[src/rtl/dma_dat_rd_cmd_gen.sv]
// DMA data-read command generator: walks surface/burst/group/row loops and emits {len, base, offset} bursts.
// Latency: first command valid one cycle after start; one command per cycle while rd_req_rdy is high.
// Backpressure: rd_req_pd is held while vld & !rdy; with DMA_DAT_OUTST_LIMIT_EN, vld is withheld at MAX_OUTST credits.
module dma_dat_rd_cmd_gen #(
  parameter int ADDR_W     = 32,
  parameter int LOG2_BURST = 4,
  parameter int PIX_BYTES  = 8,
  parameter int W_W        = 12,
  parameter int H_W        = 12,
  parameter int GRP_W      = 8,
  parameter int SG_W       = 5,
  parameter int MAX_OUTST  = 8
) (
  input  logic                           clk,
  input  logic                           rst_n,
  input  logic                           start,
  input  logic                           abort,
  input  logic [W_W-1:0]                 win,
  input  logic [H_W-1:0]                 hin,
  input  logic [GRP_W-1:0]               grp_num,
  input  logic [SG_W-1:0]                grp_sz_m1,
  input  logic [SG_W-1:0]                grp_res_m1,
  input  logic [ADDR_W-1:0]              base_addr,
  input  logic [ADDR_W-1:0]              surf_stride,
  input  logic [ADDR_W-1:0]              line_stride,
  output logic                           rd_req_vld,
  input  logic                           rd_req_rdy,
  output logic [LOG2_BURST+2*ADDR_W-1:0] rd_req_pd,
  input  logic                           rd_rsp_done,
  output logic                           busy,
  output logic                           done
);

  localparam int BURST = 1 << LOG2_BURST;
  localparam int PD_W  = LOG2_BURST + 2 * ADDR_W;
  localparam logic [ADDR_W-1:0]     K_STEP   = ADDR_W'(BURST * PIX_BYTES);
  localparam logic [LOG2_BURST-1:0] LEN_FULL = '1;

  // job configuration captured at start
  logic [W_W-1:0]        klast_q, klast_d;
  logic [LOG2_BURST-1:0] lenlast_q, lenlast_d;
  logic [H_W-1:0]        hlast_q, hlast_d;
  logic [GRP_W-1:0]      glast_q, glast_d;
  logic [SG_W-1:0]       gsz_q, gsz_d, gres_q, gres_d;
  logic [ADDR_W-1:0]     base_q, base_d, ss_q, ss_d, ls_q, ls_d;

  // loop counters of the command currently held in rd_req_pd, and their address biases
  logic [SG_W-1:0]   kk_q, kk_d;
  logic [W_W-1:0]    k_q, k_d;
  logic [GRP_W-1:0]  g_q, g_d;
  logic [H_W-1:0]    h_q, h_d;
  logic [ADDR_W-1:0] kkb_q, kkb_d, kb_q, kb_d, gb_q, gb_d, hb_q, hb_d;

  logic            busy_q, busy_d, done_q, done_d, vld_q, vld_d, have_q, have_d;
  logic [PD_W-1:0] pd_q, pd_d;

  logic            hs, start_ok, zero_job, last_cmd;
  logic            kk_end, k_end, g_end, h_end;
  logic [SG_W-1:0] kk_lim;
  logic [W_W-1:0]  win_m1;
  logic [W_W-1:0]  klast_in;
  logic [LOG2_BURST-1:0] len_n;

  assign hs       = vld_q & rd_req_rdy;
  assign start_ok = start & ~busy_q & ~abort;
  assign zero_job = (win == '0) | (hin == '0) | (grp_num == '0);
  assign win_m1   = win - W_W'(1);
  assign klast_in = win_m1 >> LOG2_BURST;
  assign kk_lim   = (g_q == glast_q) ? gres_q : gsz_q;
  assign kk_end   = (kk_q == kk_lim);
  assign k_end    = (k_q == klast_q);
  assign g_end    = (g_q == glast_q);
  assign h_end    = (h_q == hlast_q);
  assign last_cmd = kk_end & k_end & g_end & h_end;

  // next-state: job launch, abort, and loop advance on each handshake
  always_comb begin
    klast_d   = klast_q;
    lenlast_d = lenlast_q;
    hlast_d   = hlast_q;
    glast_d   = glast_q;
    gsz_d     = gsz_q;
    gres_d    = gres_q;
    base_d    = base_q;
    ss_d      = ss_q;
    ls_d      = ls_q;
    kk_d      = kk_q;
    k_d       = k_q;
    g_d       = g_q;
    h_d       = h_q;
    kkb_d     = kkb_q;
    kb_d      = kb_q;
    gb_d      = gb_q;
    hb_d      = hb_q;
    busy_d    = busy_q;
    have_d    = have_q;
    pd_d      = pd_q;
    done_d    = 1'b0;
    len_n     = LEN_FULL;

    if (abort & busy_q) begin
      busy_d = 1'b0;
      have_d = 1'b0;
      kk_d = '0; k_d = '0; g_d = '0; h_d = '0;
      kkb_d = '0; kb_d = '0; gb_d = '0; hb_d = '0;
    end else if (start_ok) begin
      klast_d   = klast_in;
      lenlast_d = win_m1[LOG2_BURST-1:0];
      hlast_d   = hin - H_W'(1);
      glast_d   = grp_num - GRP_W'(1);
      gsz_d     = grp_sz_m1;
      gres_d    = grp_res_m1;
      base_d    = base_addr;
      ss_d      = surf_stride;
      ls_d      = line_stride;
      kk_d = '0; k_d = '0; g_d = '0; h_d = '0;
      kkb_d = '0; kb_d = '0; gb_d = '0; hb_d = '0;
      if (zero_job) begin
        done_d = 1'b1;
      end else begin
        busy_d = 1'b1;
        have_d = 1'b1;
        len_n  = (klast_in == '0) ? win_m1[LOG2_BURST-1:0] : LEN_FULL;
        pd_d   = {len_n, base_addr, {ADDR_W{1'b0}}};
      end
    end else if (hs) begin
      if (last_cmd) begin
        busy_d = 1'b0;
        have_d = 1'b0;
        done_d = 1'b1;
        kk_d = '0; k_d = '0; g_d = '0; h_d = '0;
        kkb_d = '0; kb_d = '0; gb_d = '0; hb_d = '0;
      end else begin
        if (!kk_end) begin
          kk_d  = kk_q + 1'b1;
          kkb_d = kkb_q + ss_q;
        end else begin
          kk_d  = '0;
          kkb_d = '0;
          if (!k_end) begin
            k_d  = k_q + 1'b1;
            kb_d = kb_q + K_STEP;
          end else begin
            k_d  = '0;
            kb_d = '0;
            if (!g_end) begin
              // a full group spans (grp_sz_m1+1) surfaces: last kk bias plus one more stride
              g_d  = g_q + 1'b1;
              gb_d = gb_q + kkb_q + ss_q;
            end else begin
              g_d  = '0;
              gb_d = '0;
              h_d  = h_q + 1'b1;
              hb_d = hb_q + ls_q;
            end
          end
        end
        len_n  = (k_d == klast_q) ? lenlast_q : LEN_FULL;
        have_d = 1'b1;
        pd_d   = {len_n, base_q, kkb_d + kb_d + gb_d + hb_d};
      end
    end
  end

`ifdef DMA_DAT_OUTST_LIMIT_EN
  localparam int CNT_W = $clog2(MAX_OUTST + 1);
  logic [CNT_W-1:0] cnt_q, cnt_d;

  // outstanding-burst credits; a new command is only presented below the limit
  always_comb begin
    cnt_d = cnt_q;
    if (hs & ~rd_rsp_done) begin
      cnt_d = cnt_q + 1'b1;
    end else if (~hs & rd_rsp_done & (cnt_q != '0)) begin
      cnt_d = cnt_q - 1'b1;
    end
    vld_d = have_d & (cnt_d != CNT_W'(MAX_OUTST));
  end

  // credit counter register
  always_ff @(posedge clk or negedge rst_n) begin
    if (!rst_n) cnt_q <= '0;
    else        cnt_q <= cnt_d;
  end
`else
  logic unused_rsp;
  assign unused_rsp = rd_rsp_done | (MAX_OUTST < 0);

  // no credit limit: a held command is always presented
  always_comb begin
    vld_d = have_d;
  end
`endif

  // state registers
  always_ff @(posedge clk or negedge rst_n) begin
    if (!rst_n) begin
      klast_q <= '0; lenlast_q <= '0; hlast_q <= '0; glast_q <= '0;
      gsz_q <= '0; gres_q <= '0; base_q <= '0; ss_q <= '0; ls_q <= '0;
      kk_q <= '0; k_q <= '0; g_q <= '0; h_q <= '0;
      kkb_q <= '0; kb_q <= '0; gb_q <= '0; hb_q <= '0;
      busy_q <= 1'b0; done_q <= 1'b0; vld_q <= 1'b0; have_q <= 1'b0;
      pd_q <= '0;
    end else begin
      klast_q <= klast_d; lenlast_q <= lenlast_d; hlast_q <= hlast_d; glast_q <= glast_d;
      gsz_q <= gsz_d; gres_q <= gres_d; base_q <= base_d; ss_q <= ss_d; ls_q <= ls_d;
      kk_q <= kk_d; k_q <= k_d; g_q <= g_d; h_q <= h_d;
      kkb_q <= kkb_d; kb_q <= kb_d; gb_q <= gb_d; hb_q <= hb_d;
      busy_q <= busy_d; done_q <= done_d; vld_q <= vld_d; have_q <= have_d;
      pd_q <= pd_d;
    end
  end

  assign rd_req_vld = vld_q;
  assign rd_req_pd  = pd_q;
  assign busy       = busy_q;
  assign done       = done_q;

endmodule

[config.mk]
export PLATFORM = asap7
export DESIGN_NAME = dma_dat_rd_cmd_gen
export DESIGN_NICKNAME = d
export VERILOG_FILES = /design/src/rtl/dma_dat_rd_cmd_gen.sv
export SDC_FILE = /design/constraint.sdc
export NUM_CORES = 1
export LEC_CHECK = 0
export BUFFER_PORTS_ARGS = -buffer_cell BUFx4_ASAP7_75t_R
export CORE_MARGIN = 1
export CORE_UTILIZATION = 25
export CORNER = BC
export DETAILED_ROUTE_END_ITERATION = 16
export SLEW_MARGIN = 20
export SYNTH_ARGS = -nofsm -noshare
export SYNTH_HDL_FRONTEND = slang
export SYNTH_SLANG_ARGS = --single-unit
[constraint.sdc]
# times in ps, capacitances in fF
create_clock -name clk -period 1030 [get_ports clk]
set_clock_uncertainty 20 [all_clocks]
set_input_delay 206 -clock clk [delete_from_list [all_inputs] [get_ports clk]]
set_output_delay 206 -clock clk [all_outputs]
set_load 2 [all_outputs]
# Word-level counts from Yosys, hierarchy flattened
# Index checks and enable logic that the tools add are counted.
dict set report totals {
  regBits 374
  latch_bits 0
  ram_bits 0
  mem_bits_ro 0
  inputBits 144
  elab_cells 163
  n_memories 0
}
dict set report classes {
  n_addsub 15
  n_mul 0
  div 0
  order_cmp 0
  n_eq_ne 8
  shifts 0
  n_mux 91
  bitwise 12
  reduce_logical 16
}
# op n
set op_table {}
lappend op_table {{32-bit 2-to-1 mux} 41}
lappend op_table {{68-bit 2-to-1 mux} 4}
lappend op_table {{32-bit adder} 7}
lappend op_table {{12-bit 2-to-1 mux} 17}
lappend op_table {{8-bit 2-to-1 mux} 7}
lappend op_table {{12-bit zero test} 3}
lappend op_table {{32-bit by 8-bit adder with 32-bit output (second input constant)} 1}
lappend op_table {{5-bit 2-to-1 mux} 6}
lappend op_table {{12-bit by 1-bit adder with 12-bit output (second input constant)} 2}
lappend op_table {{12-bit by 8-bit equality test with 1-bit output} 2}
lappend op_table {{12-bit by 1-bit subtractor with 12-bit output (second input constant)} 2}
lappend op_table {{1-bit 2-to-1 mux} 14}
lappend op_table {{12-bit equality test} 1}
lappend op_table {{4-bit nonzero test} 3}
lappend op_table {{8-bit by 1-bit adder with 8-bit output (second input constant)} 1}
lappend op_table {{8-bit equality test} 1}
lappend op_table {{8-bit zero test} 1}
lappend op_table {{4-bit 2-to-1 mux} 2}
lappend op_table {{4-bit AND reduction} 2}
lappend op_table {{8-bit by 1-bit subtractor with 8-bit output (second input constant)} 1}
lappend op_table {{1-bit bitwise AND} 7}
lappend op_table {{3-bit AND reduction} 2}
lappend op_table {{3-bit nonzero test} 2}
lappend op_table {{5-bit by 1-bit adder with 5-bit output (second input constant)} 1}
lappend op_table {{other kinds (7)} 12}

# Logic depth before layout (Yosys ltp)
# Gate-level depths: netlist of run 1.
dict set report depth {
  ltp_word 16
  ltp_mapped 32
  mapped_depth_nobuf 30
}

# Least setup slack after synthesis of run 1
# OpenSTA, ideal clock, no wires.
dict set report synth_path {
  path_kind {reg2reg}
  from {reg kkb_q[1]}
  to {reg pd_q[31], in the netlist rd_req_pd[31]}
  t_arrival_ps 725.2
  required_time_ps 995.1
  setup_slack_ps 269.9
  stages_incl_launch_ff 31
  n_path_buf 0
  period_less_slack_ps 760.1
  cell_sequence {DFFASRHQNx1 INVx1 FAx1 OR2x2 FAx1 INVx1 MAJx2 MAJx2 OA211x2 OA21x2 OA211x2 OA21x2 OA31x2 OA21x2 XNOR2x2 AND2x2 AO21x1 FAx1 INVx1 FAx1 XOR2x2 NAND2x1 OA21x2 OA21x2 MAJx2 MAJx2 OA21x2 XNOR2x2 XNOR2x2 XNOR2x2 AO32x1}
}
dict set report synth_via {
  elab_chain_len 14
}
# element line_no
set synth_lines {}
lappend synth_lines {{from (decl)} 52} ;# logic [ADDR_W-1:0] kkb_q, kkb_d, kb_q, kb_d, gb_q, gb_d, hb_q, hb_d;
lappend synth_lines {{from (signal assigned)} 201} ;# kkb_q <= '0; kb_q <= '0; gb_q <= '0; hb_q <= '0;
lappend synth_lines {{from (signal assigned)} 208} ;# kkb_q <= kkb_d; kb_q <= kb_d; gb_q <= gb_d; hb_q <= hb_d;
lappend synth_lines {{32-bit adder (2 in a row)} 149} ;# gb_d = gb_q + kkb_q + ss_q;
lappend synth_lines {{32-bit 2-to-1 mux} 146} ;# if (!g_end) begin
lappend synth_lines {{32-bit 2-to-1 mux} 140} ;# if (!k_end) begin
lappend synth_lines {{32-bit 2-to-1 mux} 134} ;# if (!kk_end) begin
lappend synth_lines {{32-bit 2-to-1 mux} 127} ;# if (last_cmd) begin
lappend synth_lines {{32-bit 2-to-1 mux} 126} ;# end else if (hs) begin
lappend synth_lines {{32-bit 2-to-1 mux} 106} ;# end else if (start_ok) begin
lappend synth_lines {{32-bit 2-to-1 mux} 101} ;# if (abort & busy_q) begin
lappend synth_lines {{32-bit adder * (2 in a row)} 160} ;# pd_d = {len_n, base_q, kkb_d + kb_d + gb_d + hb_d};
lappend synth_lines {{68-bit 2-to-1 mux *} 127}
lappend synth_lines {{68-bit 2-to-1 mux *} 126}
lappend synth_lines {{68-bit 2-to-1 mux *} 106}
lappend synth_lines {{to (signal assigned)} 210} ;# pd_q <= pd_d;
lappend synth_lines {{to (decl)} 55} ;# logic [PD_W-1:0] pd_q, pd_d;
# Mark *: on every way between the ends. The rest lies on a longest branch, timed or not. The select of a mux whose other input is x is not followed.
# A chain may end at the register's enable or synchronous reset.

# Final worst setup path of run 1
dict set report layout_path {
  from {reg g_q[0]}
  to {reg pd_q[31], in the netlist rd_req_pd[31]}
}
dict set report layout_via {
  elab_chain_len 14
}
# element line_no
set layout_lines {}
lappend layout_lines {{from (decl)} 50} ;# logic [GRP_W-1:0] g_q, g_d;
lappend layout_lines {{from (signal assigned)} 200} ;# kk_q <= '0; k_q <= '0; g_q <= '0; h_q <= '0;
lappend layout_lines {{from (signal assigned)} 207} ;# kk_q <= kk_d; k_q <= k_d; g_q <= g_d; h_q <= h_d;
lappend layout_lines {{8-bit equality test *} {69, 72}}
lappend layout_lines {{5-bit 2-to-1 mux} 69} ;# assign kk_lim = (g_q == glast_q) ? gres_q : gsz_q;
lappend layout_lines {{5-bit equality test} 70} ;# assign kk_end = (kk_q == kk_lim);
lappend layout_lines {{32-bit 2-to-1 mux} 134}
lappend layout_lines {{32-bit 2-to-1 mux} 127}
lappend layout_lines {{32-bit 2-to-1 mux} 126}
lappend layout_lines {{32-bit 2-to-1 mux} 106}
lappend layout_lines {{32-bit 2-to-1 mux} 101}
lappend layout_lines {{32-bit adder (3 in a row)} 160}
lappend layout_lines {{68-bit 2-to-1 mux} 127}
lappend layout_lines {{68-bit 2-to-1 mux} 126}
lappend layout_lines {{68-bit 2-to-1 mux} 106}
# Marked as above.

==> results.md, run 1 <==
* Final Hold Fails at 0
* Worst-path clk slew at 19 ps
* Crit. Startpoint: g_q[0]
* Syn Std Cell Area at 399 µm²
* Clock buffer count from CTS at 22
* DP HPWL at around 7300 µm
* Synth Register Bits at 374
* Top post-synthesis cells by area: DFFASRHQNx1 36%, XNOR2x2 8.4%, XOR2x2 5.1%
* Setup Crit Path Kind: reg -> reg
* Syn avg cell area at about 0.14 µm²
* Die ar. at 0.00176 mm²
* Crit end category: flip-flop
* Warning count from the yosys run at 1
* Vias per cell at 7.51
* Fmax at 1180 MHz
* Ports at 215
* Status: finished, final reports clean
* Antenna-violating nets left at 0
* Fin nets at 3560
* Share of cells above drive strength 1 at a little over a third
* Setup TNS at 0 ps
* Hold Startpoint: lenlast_q[0]
* Fillcell total at a little over 7000
* DP Cell Count at ~3700
* CP endpoint: rd_req_pd[31]
* Largest net degree at the start of global routing at 103
* Post-Synthesis Cells at ~2800
* Number of max-cap violations at 0
* Path depth of the worst reg2reg path at 27
* Total Power at roughly 0.0035 W
* Drt pass-1 iters at 4
* Top_reg_cell synth: DFFASRHQNx1
* Detailed Route WL at 9670 µm
* CTS resizes at 0
* Max Buffers Root-to-Sink at 3
* WL M2 at 3770 µm
* Count leader, synth: DFFASRHQNx1
* GP Congestion at between 0.5 and 0.6
* Post-CTS Hold Buffers at 0
* Yosys top cell by area: DFFASRHQNx1
* Setup crit start kind: flip-flop
* M4 WL at 870 µm
* Final setup fails at 0
* # rows at 147
* Port Buf Inserts at 213
* Period minus WS final at 851 ps
* Slew @ Worst Pin at 251 ps
* Slowest stage delay, CP at 70 ps
* Top cell by count, worst path: OA21x2
* Number of diodes at 0
* Reg2reg setup slack at 179 ps
* Die height at 42.0 µm
* Post-Layout Cell Count at 3705
* Remaining global-route overflow at 0
* Slew Viols, Final at 0
* Post-route DRC at 0
* Clock Latency Late Sink at a little under 80 ps
* WL M3 at 4830 µm
* WL/cell at 2.61 µm
* Distinct cells, synth at 44
* CP arrival at 890 ps
* Final Cycle Share at 82.6%
* CTS tree: built
* Rel. slew slack at 21.7%
* Root Buffer: BUFx8
* Worst reg2reg path endpoint: rd_req_pd[31]
* Number of global-route vias before repair at 24832
* CTS H-tree depth at 1
* Pleak at between 200 and 300 nW
* Die X at 42.0 µm
* First-pass GRT wire length at 14400 µm
* Clk sinks at 374
* Required time worst endpoint at 1069 ps
* Asr flop ratio synth at 100%
* Min-Delay Path Depth at 1
* HP Class: reg -> reg
* Reg-to-reg startpoint: g_q[0]
* Via count at roughly 28000
* Starting DRT DRC Count at 718
* RSZ-0062 raised after global routing: no
* Core Area at 0.00158 mm²
* Post CTS Setup Buffer Count at 0
* Crit Path Max Fanout at 22
* Synth top area share at 35.5%
* Syn-to-layout area delta at 12.9%
* CP max stage cell: DFFASRHQNx1
* Pwr dens at 7780 mW/mm²
* Initial core utilization at 25.2%
* Max rail drop VDD at 2.53 mV
* Seq/Total Area, Yosys at 35.5%
* Post-synth top cells: 374 x DFFASRHQNx1, 326 x INVx1, 228 x AO21x1, 208 x XNOR2x2, 151 x AND2x2
* GRT Resource Usage Total at under 10%
-- placed cells by master, fill, tap and decap left out, types with 4 or more instances in the layout --
| cell type | netlist | layout |
|---|---|---|
| AO21x1 | 228 | 228 |
| OA21x2 | 142 | 142 |
| AO32x1 | 133 | 133 |
| OR2x2 | 110 | 110 |
| NAND2x1 | 138 | 137 |
| OR5x1 | 13 | 13 |
| AOI211x1 | 6 | 6 |
| AO22x1 | 8 | 8 |
| MAJx2 | 121 | 121 |
| NOR3x1 | 7 | 7 |
| OR4x1 | 21 | 21 |
| AOI21x1 | 38 | 38 |
| BUFx16f | 0 | 22 |
| OAI22x1 | 42 | 42 |
| NOR2x1 | 98 | 98 |
| AND2x2 | 151 | 151 |
| AND3x1 | 72 | 70 |
| AO211x2 | 4 | 4 |
| BUFx3 | 3 | 18 |
| FAx1 | 95 | 95 |
| OAI21x1 | 51 | 51 |
| AND5x1 | 8 | 8 |
| BUFx8 | 0 | 7 |
| AND4x1 | 21 | 21 |
| OA31x2 | 4 | 4 |
| TIEHIx1 | 1 | 374 |
| DFFASRHQNx1 | 374 | 374 |
| OA22x2 | 11 | 11 |
| BUFx4 | 0 | 212 |
| XOR2x2 | 128 | 128 |
| INVx1 | 326 | 326 |
| OA211x2 | 25 | 25 |
| NAND3x1 | 5 | 5 |
| OR3x1 | 76 | 75 |
| XNOR2x2 | 208 | 208 |
| AO221x1 | 7 | 7 |
-- state kept, by name, indices dropped and copies added (netlist names), 12 cells and up --
signal	count
h_q	12
hb_q	32
k_q	12
kb_q	32
kkb_q	32
rd_req_pd	68
base_q	32
gb_q	32
ls_q	32
ss_q	32
hlast_q	12
-- power breakdown --
part	internal [W]	leakage, nW	switching, W
clock	0.000228	8.81	0.000220
combinational	0.00110	214	0.00108
sequential	0.000699	40.8	0.000179
total	0.00203	263	0.00148
-- cell type report --
class                           instances  area (µm²)  share of cell area (%)
Clock buffer                           30        8.08                    1.79
Tie cell                              374        16.4                    3.63
Sequential cell                       374         142                    31.5
Inverter                              326        14.3                    3.16
Timing Repair Buffer                  237        24.7                    5.49
Multi-Input combinational cell       1986         233                    51.7
Clock inverter                         10        1.90                   0.421
Tap cell                              368        10.7                    2.38
-- worst min-delay path by stage --
stage | end | slack, ps
after floorplan | lenlast_q[0] | 17
after global placement | lenlast_q[2] | 19
after detailed placement | lenlast_q[3] | 18
after CTS | lenlast_q[0] | 19
after global routing | lenlast_q[0] | 21
final | lenlast_q[0] | 19
-- layer usage --
metal	share of wire, %	track usage [%]	up-vias
M5	2.1	0.930	0
M6	0	0	0
M7	0	0	-
M3	50	13.3	1477
M4	9.0	1.44	161
M2	39	15.7	16199
M1	-	-	9985
-- logic make-up (layout without fill, tap and decap cells) --
group | count (synthesis) | after routing | share of synthesized area (%)
flip-flops | 374 | 374 | 35.5
XOR/XNOR | 340 | 340 | 13.7
AO/OA/AOI/OAI | 708 | 708 | 19.4
AND/OR/NAND/NOR | 722 | 722 | 16.4
other | 1 | 374 | 0.0110
buffers and inverters | 464 | 603 | 6.19
adder cells (fa/ha/maj) | 216 | 216 | 8.84
-- metrics by stage --
| stage | utilization (%) | cell area, µm² | setup WS [ps] | hold slack (ps) |
|---|---|---|---|---|
| finish | 28.5 | 451 | 179 | 19.3 |
| global placement | 27.8 | 440 | 198 | 18.6 |
| detailed placement | 27.8 | 440 | 194 | 18.3 |
| global route | 28.5 | 451 | 158 | 20.5 |
| CTS | 28.4 | 450 | 185 | 19.1 |
| floorplan | - | 415 | 270 | 17.1 |
-- critical path: cells and delay by family (launching register included) --
kind / cells / cell delay [ps]
buffers and inverters: 3 / 53
DFF: 1 / 70
adders and majority gates: 4 / 123
xor gates and xnor gates: 4 / 93
AOI/OAI and AO/OA: 8 / 184
and+or+nand+nor: 8 / 269
No activity file was read; power rests on OpenSTA's default activity.
==> run 2: changes to the inputs <==
clock period = 850 ps   (was 1030 ps; I/O delays follow)
==> results.md, run 2 (synthesis results as in run 1) <==
* Status: finished, final reports clean
* Die height at 42.0 µm (unchanged)
* CP endpoint: rd_req_pd[31]
* Fillcell total at 7009 (-0.83%)
* Final Hold Fails at 0 (unchanged)
* Post-route DRC at 0 (unchanged)
* Post-layout util at 28.4% (about the same)
* Most frequent cells in the layout: 374 x DFFASRHQNx1, 374 x TIEHIx1, 326 x INVx1, 228 x AO21x1, 212 x BUFx4
* Pwr dens at 9420 mW/mm² (+21%)
* Final Cycle Share at 96.6% (+14 points)
* Initial core utilization at 25.2% (unchanged)
* RSZ-0062 raised after global routing: no
* Port Buf Inserts at 213 (unchanged)
* Internal power at 0.00245 W (+21%)
* Number of global-route vias before repair at 24687 (-0.58%)
* Setup Crit Path Kind: reg -> reg
* Crit end category: flip-flop
* DP Cell Count at 3670 (+0.22%)
* Period minus WS final at 821 ps (-29.7 ps)
* Worst hold slack at 19.0 ps (-0.256 ps)
* Pleak at 263 nW (about the same)
* GP Congestion at 0.571 (+0.16%)
* Reg area at 142 µm² (unchanged)
* Number of diodes at 0 (unchanged)
* Slew Viols, Final at 0 (unchanged)
* # rows at 147 (unchanged)
* Path depth of the worst reg2reg path at 26 (-3.7%)
* Post-Layout Cell Count at 3711 (+0.16%)
* Reg-to-reg startpoint: g_q[0]
* DP HPWL at 7380 µm (+0.56%)
* Fin nets at 3566 (+0.17%)
* Crit Path Max Fanout at 20 (-9.1%)
* Die ar. at 0.00176 mm² (unchanged)
* Max Buffers Root-to-Sink at 3 (unchanged)
* Via count at 27866 (+0.16%)
* CP arrival at 862 ps (-28 ps)
* Ports at 215 (unchanged)
* GRT Resource Usage Total at 6.44% (-0.015 points)
* Hold Startpoint: lenlast_q[0]
* First-pass GRT wire length at 14400 µm (-0.39%)
* Worst-path clk slew at 16 ps (-4 ps)
* Drt pass-1 iters at 4 (unchanged)
* Antenna-violating nets left at 0 (unchanged)
* CTS tree: built
* Slew @ Worst Pin at 234 ps (-17.0 ps)
* Setup TNS at 0 ps (unchanged)
* Detailed Route WL at 9680 µm (about the same)
* Post CTS Setup Buffer Count at 0 (unchanged)
* HP Class: reg -> reg
* Vias per cell at 7.51 (about the same)
* Fmax at 1220 MHz (+3.6%)
* CP max stage cell: FAx1
* Worst reg2reg path endpoint: rd_req_pd[31]
* WL/cell at 2.61 µm (about the same)
* Register share of total power at 25.1% (about the same)
* Remaining global-route overflow at 0 (unchanged)
* Sw frac at 42.3% (+0.19 points)
* Clock buffer count from CTS at 22 (unchanged)
* Core Area at 0.00158 mm² (unchanged)
* Setup crit start kind: flip-flop
* Post-CTS Hold Buffers at 0 (unchanged)
* Combinational share of power at 62.3% (about the same)
* Required time worst endpoint at 890 ps (-179 ps)
* Syn-to-layout area delta at 12.8% (about the same)
* Slowest stage delay, CP at 72 ps (+2 ps)
* Clock share of power at 12.6% (-0.2 points)
* Total Power at 0.00424 W (+21%)
* Share of cells above drive strength 1 at 35.9% (+0.12 points)
* Root Buffer: BUFx8
* Die X at 42.0 µm (unchanged)
* Clock Latency Late Sink at 78 ps (about the same)
* Rel. slew slack at 27.0% (+5.3 points)
* Clk sinks at 374 (unchanged)
* Max rail drop VDD at 3.12 mV (+23%)
* Multi-input logic area at 233 µm² (unchanged)
* CTS resizes at 0 (unchanged)
* Number of max-cap violations at 0 (unchanged)
* CTS H-tree depth at 1 (unchanged)
* Starting DRT DRC Count at 695 (-3.2%)
* Final setup fails at 0 (unchanged)
* Number of flip-flops in the largest register at 68 (unchanged)
* Largest net degree at the start of global routing at 100 (-2.9%)
* Reg2reg setup slack at 29 ps (-150 ps)
* Crit. Startpoint: g_q[0]
* Net Sw Power at 0.00179 W (+22%)
## run 2: changes by cell type in the layout (fill, tap and decap cells not counted), moves of 2 or more
cell and delta:
BUFx3 +7, INVx3 +3, BUFx8 -2, CKINVDCx6p67 -2
## run 2: layout make-up
| cell class | instances | share of cell area (%) |
|---|---|---|
| tie cells | 374 | 3.63 |
| flip-flops and latches | 374 | 31.5 |
| repair buffers | 243 | 5.53 |
| inverters | 326 | 3.17 |
| clock inverters | 13 | 0.427 |
| well taps | 368 | 2.38 |
| clock buffers | 27 | 1.70 |
| multi-input cells | 1986 | 51.7 |
## run 2: through the flow
stage,setup WS [ps],instance area [µm²]
detailed placement,40.2,441
global placement,42.4,441
finish,28.6,450
CTS,28.3,450
floorplan,89.9,415
global route,3.97,450
## run 2: layer usage
metal | wire length [µm] | share of wire (%) | vias up | global-route usage [%]
M7 | 0 | 0 | - | 0
M6 | 0 | 0 | 0 | 0
M5 | 269 | 2.8 | 0 | 1.18
M4 | 892 | 9.2 | 150 | 1.65
M3 | 4730 | 49 | 1532 | 13.0
M2 | 3780 | 39 | 16190 | 15.6
M1 | - | - | 9994 | -
## run 2: critical path: cells and delay by family (launching register included)
family / cells / cell delay (ps)
DFF: 1 / 68
xor gates and xnor gates: 4 / 93
and+or+nand+nor: 6 / 182
AOI/OAI and AO/OA: 9 / 201
buffers and inverters: 3 / 64
adders and majority gates: 4 / 160
## run 2: how the worst min path moves through the flow
stage	endpoint	slack (ps)	cells past startpoint
2_1_floorplan	lenlast_q[0]	17	1
3_3_place_gp	lenlast_q[0]	19	1
3_5_place_dp	lenlast_q[0]	19	1
4_1_cts	lenlast_q[0]	19	1
5_1_grt	lenlast_q[2]	20	1
6_report	lenlast_q[0]	19	1
## run 2: power groups by stage
stage,registers (W),logic (W),clock network (W)
finish,0.00107,0.00264,0.000534
global route,0.00108,0.00275,0.000560
CTS,0.00107,0.00265,0.000542
detailed placement,0.00108,0.00265,0
global placement,0.00108,0.00264,0
floorplan,0.00103,0.00231,0
==> run 3: changes to the inputs <==
BUFFER_PORTS_ARGS = -buffer_cell BUFx2_ASAP7_75t_R   (was -buffer_cell BUFx4_ASAP7_75t_R)
CELL_PAD_IN_SITES_DETAIL_PLACEMENT = 0   (was unset)
CELL_PAD_IN_SITES_GLOBAL_PLACEMENT = 2   (was unset)
PLACE_DENSITY_LB_ADDON = 0.1   (was unset)
==> results.md, run 3 (synthesis results as in run 1) <==
* Largest net degree at the start of global routing at 103 (+3.0%)
* Top cell by count, worst path: MAJx2
* Sw frac at 42.8% (+0.46 points)
* Core Area at 0.00158 mm² (unchanged)
* First-pass GRT wire length at 16000 µm (+11%)
* Internal power at 0.00246 W (+0.51%)
* Post-Layout Cell Count at 3725 (+0.38%)
* Number of global-route vias before repair at 25887 (+4.9%)
* Net Sw Power at 0.00184 W (+2.4%)
* Fillcell total at 7373 (+5.2%)
* Min-Delay Path Depth at 1 (unchanged)
* Initial core utilization at 25.2% (unchanged)
* Share of cells above drive strength 1 at 36.1% (+0.27 points)
* Hold Startpoint: lenlast_q[0]
* Final Instance Area at 446 µm² (-0.88%)
* HP Class: reg -> reg
* WHS Endpoint: lenlast_q[0]
* Pleak at 259 nW (-1.7%)
* Post-Place Worst Slack at 30.1 ps (-10.0 ps)
* Die X at 42.0 µm (unchanged)
* Combinational share of power at 61.5% (-0.8 points)
* Register share of total power at 24.8% (-0.3 points)
* Final Cycle Share at 96.3% (-0.32 points)
* Starting DRT DRC Count at 670 (-3.6%)
* Via count at 27997 (+0.47%)
* Remaining global-route overflow at 0 (unchanged)
* Required time worst endpoint at 888 ps (-2 ps)
* Pwr dens at 9630 mW/mm² (+2.2%)
* Max Buffers Root-to-Sink at 3 (unchanged)
* Placed inst area at 435 µm² (-1.3%)
* Ports at 215 (unchanged)
* DP Cell Count at 3677 (+0.19%)
* Most frequent cells in the layout: 374 x DFFASRHQNx1, 374 x TIEHIx1, 326 x INVx1, 228 x AO21x1, 213 x BUFx2
* # rows at 147 (unchanged)
* CTS H-tree depth at 1 (unchanged)
* Crit Path Max Fanout at 5 (-75%)
* WL/cell at 2.96 µm (+13%)
* CP arrival at 857 ps (-5 ps)
* Reg-to-reg startpoint: ss_q[8]
* GP Congestion at 0.552 (-3.3%)
* M3 Use GR at 15.6% (+2.7 points)
* CTS resizes at 0 (unchanged)
* DP HPWL at 8290 µm (+12%)
* Fin nets at 3578 (+0.34%)
* Final setup fails at 0 (unchanged)
* Post-CTS Hold Buffers at 0 (unchanged)
* Reg2reg setup slack at 31 ps (+3 ps)
* Clock share of power at 13.7% (+1.1 points)
* Clock Latency Late Sink at 80 ps (+3 ps)
* Clk sinks at 374 (unchanged)
* Port Buf Inserts at 213 (unchanged)
* Worst reg2reg path endpoint: rd_req_pd[31]
* Antenna-violating nets left at 0 (unchanged)
* Number of flip-flops in the largest register at 68 (unchanged)
* Detailed Route WL at 11000 µm (+14%)
* GR Layer Usage M2 at 17.0% (+1.4 points)
* Die ar. at 0.00176 mm² (unchanged)
* Final Hold Fails at 0 (unchanged)
* Die height at 42.0 µm (unchanged)
* M4 usage at 1.28% (-0.37 points)
* Period minus WS final at 819 ps (-2.69 ps)
* Clock buffer count from CTS at 25 (+14%)
* Worst-path clk slew at 16 ps (about the same)
* Path depth of the worst reg2reg path at 27 (+3.8%)
* RSZ-0062 raised after global routing: no
* Fmax at 1220 MHz (+0.33%)
* CTS tree: built
* Rel. slew slack at 16.1% (-11 points)
* Slew @ Worst Pin at 268 ps (+34.7 ps)
* Slew Viols, Final at 0 (unchanged)
* Vias per cell at 7.52 (about the same)
* Syn-to-layout area delta at 11.8%
* Drt pass-1 iters at 4 (unchanged)
* Setup TNS at 0 ps (unchanged)
* Number of max-cap violations at 0 (unchanged)
* Crit end category: flip-flop
* Root Buffer: BUFx8
* Number of diodes at 0 (unchanged)
* Status: finished, final reports clean
* GR peak layer: M2
* Final setup margin at 31.3 ps (+2.69 ps)
* Setup Crit Path Kind: reg -> reg
* Max rail drop VDD at 2.12 mV (-32%)
* Setup crit start kind: flip-flop
* Slowest stage delay, CP at 88 ps (+15 ps)
* CP max stage cell: FAx1
* GRT Resource Usage Total at 7.33% (+0.89 points)
* Post-route DRC at 0 (unchanged)
## run 3: worst max-delay path by stage
stage	startpoint	end	slack [ps]	cells past startpoint
6_report	ss_q[8]	rd_req_pd[31]	31	27
2_1_floorplan	kkb_q[1]	rd_req_pd[31]	90	30
5_1_grt	kkb_q[1]	rd_req_pd[31]	0.4	30
3_3_place_gp	kkb_q[1]	rd_req_pd[31]	30	30
3_5_place_dp	g_q[1]	rd_req_pd[31]	30	25
4_1_cts	g_q[1]	rd_req_pd[31]	16	25
## run 3: routing by layer
metal  routed length, µm  part of all wire (%)  vias to the layer above
M7                     0                     0                        -
M6                     0                     0                        0
M5                   381                   3.5                        0
M4                   536                   4.9                      199
M3                  5610                    51                     1014
M2                  4500                    41                    16762
M1                     -                     -                    10022
## run 3: power by group through the flow
stage	combinational, W	sequential (W)	clock (W)
final	0.00264	0.00107	0.000589
after global routing	0.00278	0.00108	0.000628
after CTS	0.00268	0.00107	0.000607
after detailed placement	0.00267	0.00108	0
after global placement	0.00266	0.00108	0
after floorplan	0.00231	0.00103	0
## run 3: critical path: cells and delay by family (launching register included)
family	cells	cell delay, ps
flip-flops	1	52
adder cells (fa/ha/maj)	9	328
AND/OR/NAND/NOR	4	79
XOR/XNOR	4	102
AO/OA/AOI/OAI	9	191
buffers and inverters	1	20
## run 3: cell type report
class | count | area (µm²) | area share (%)
multi-input cells | 1986 | 233 | 52.2
flip-flops and latches | 374 | 142 | 31.8
repair buffers | 252 | 19.8 | 4.43
tie cells | 374 | 16.4 | 3.66
inverters | 326 | 14.3 | 3.19
well taps | 368 | 10.7 | 2.40
clock buffers | 33 | 9.17 | 2.05
clock inverters | 12 | 1.53 | 0.343
## run 3: metrics by stage
stage	hold slack [ps]	power, W	util (%)
after global placement	18.2	0.00375	27.5
after floorplan	17.1	0.00334	-
after detailed placement	18.8	0.00375	27.5
after global routing	20.4	0.00449	28.2
after CTS	19.0	0.00435	28.1
final	18.4	0.00430	28.2
## run 3: timing repair
action	in CTS	in global routing
hold endpoints to repair	0	0
setup buffers	0	1
endpoints found under the setup margin	0	2
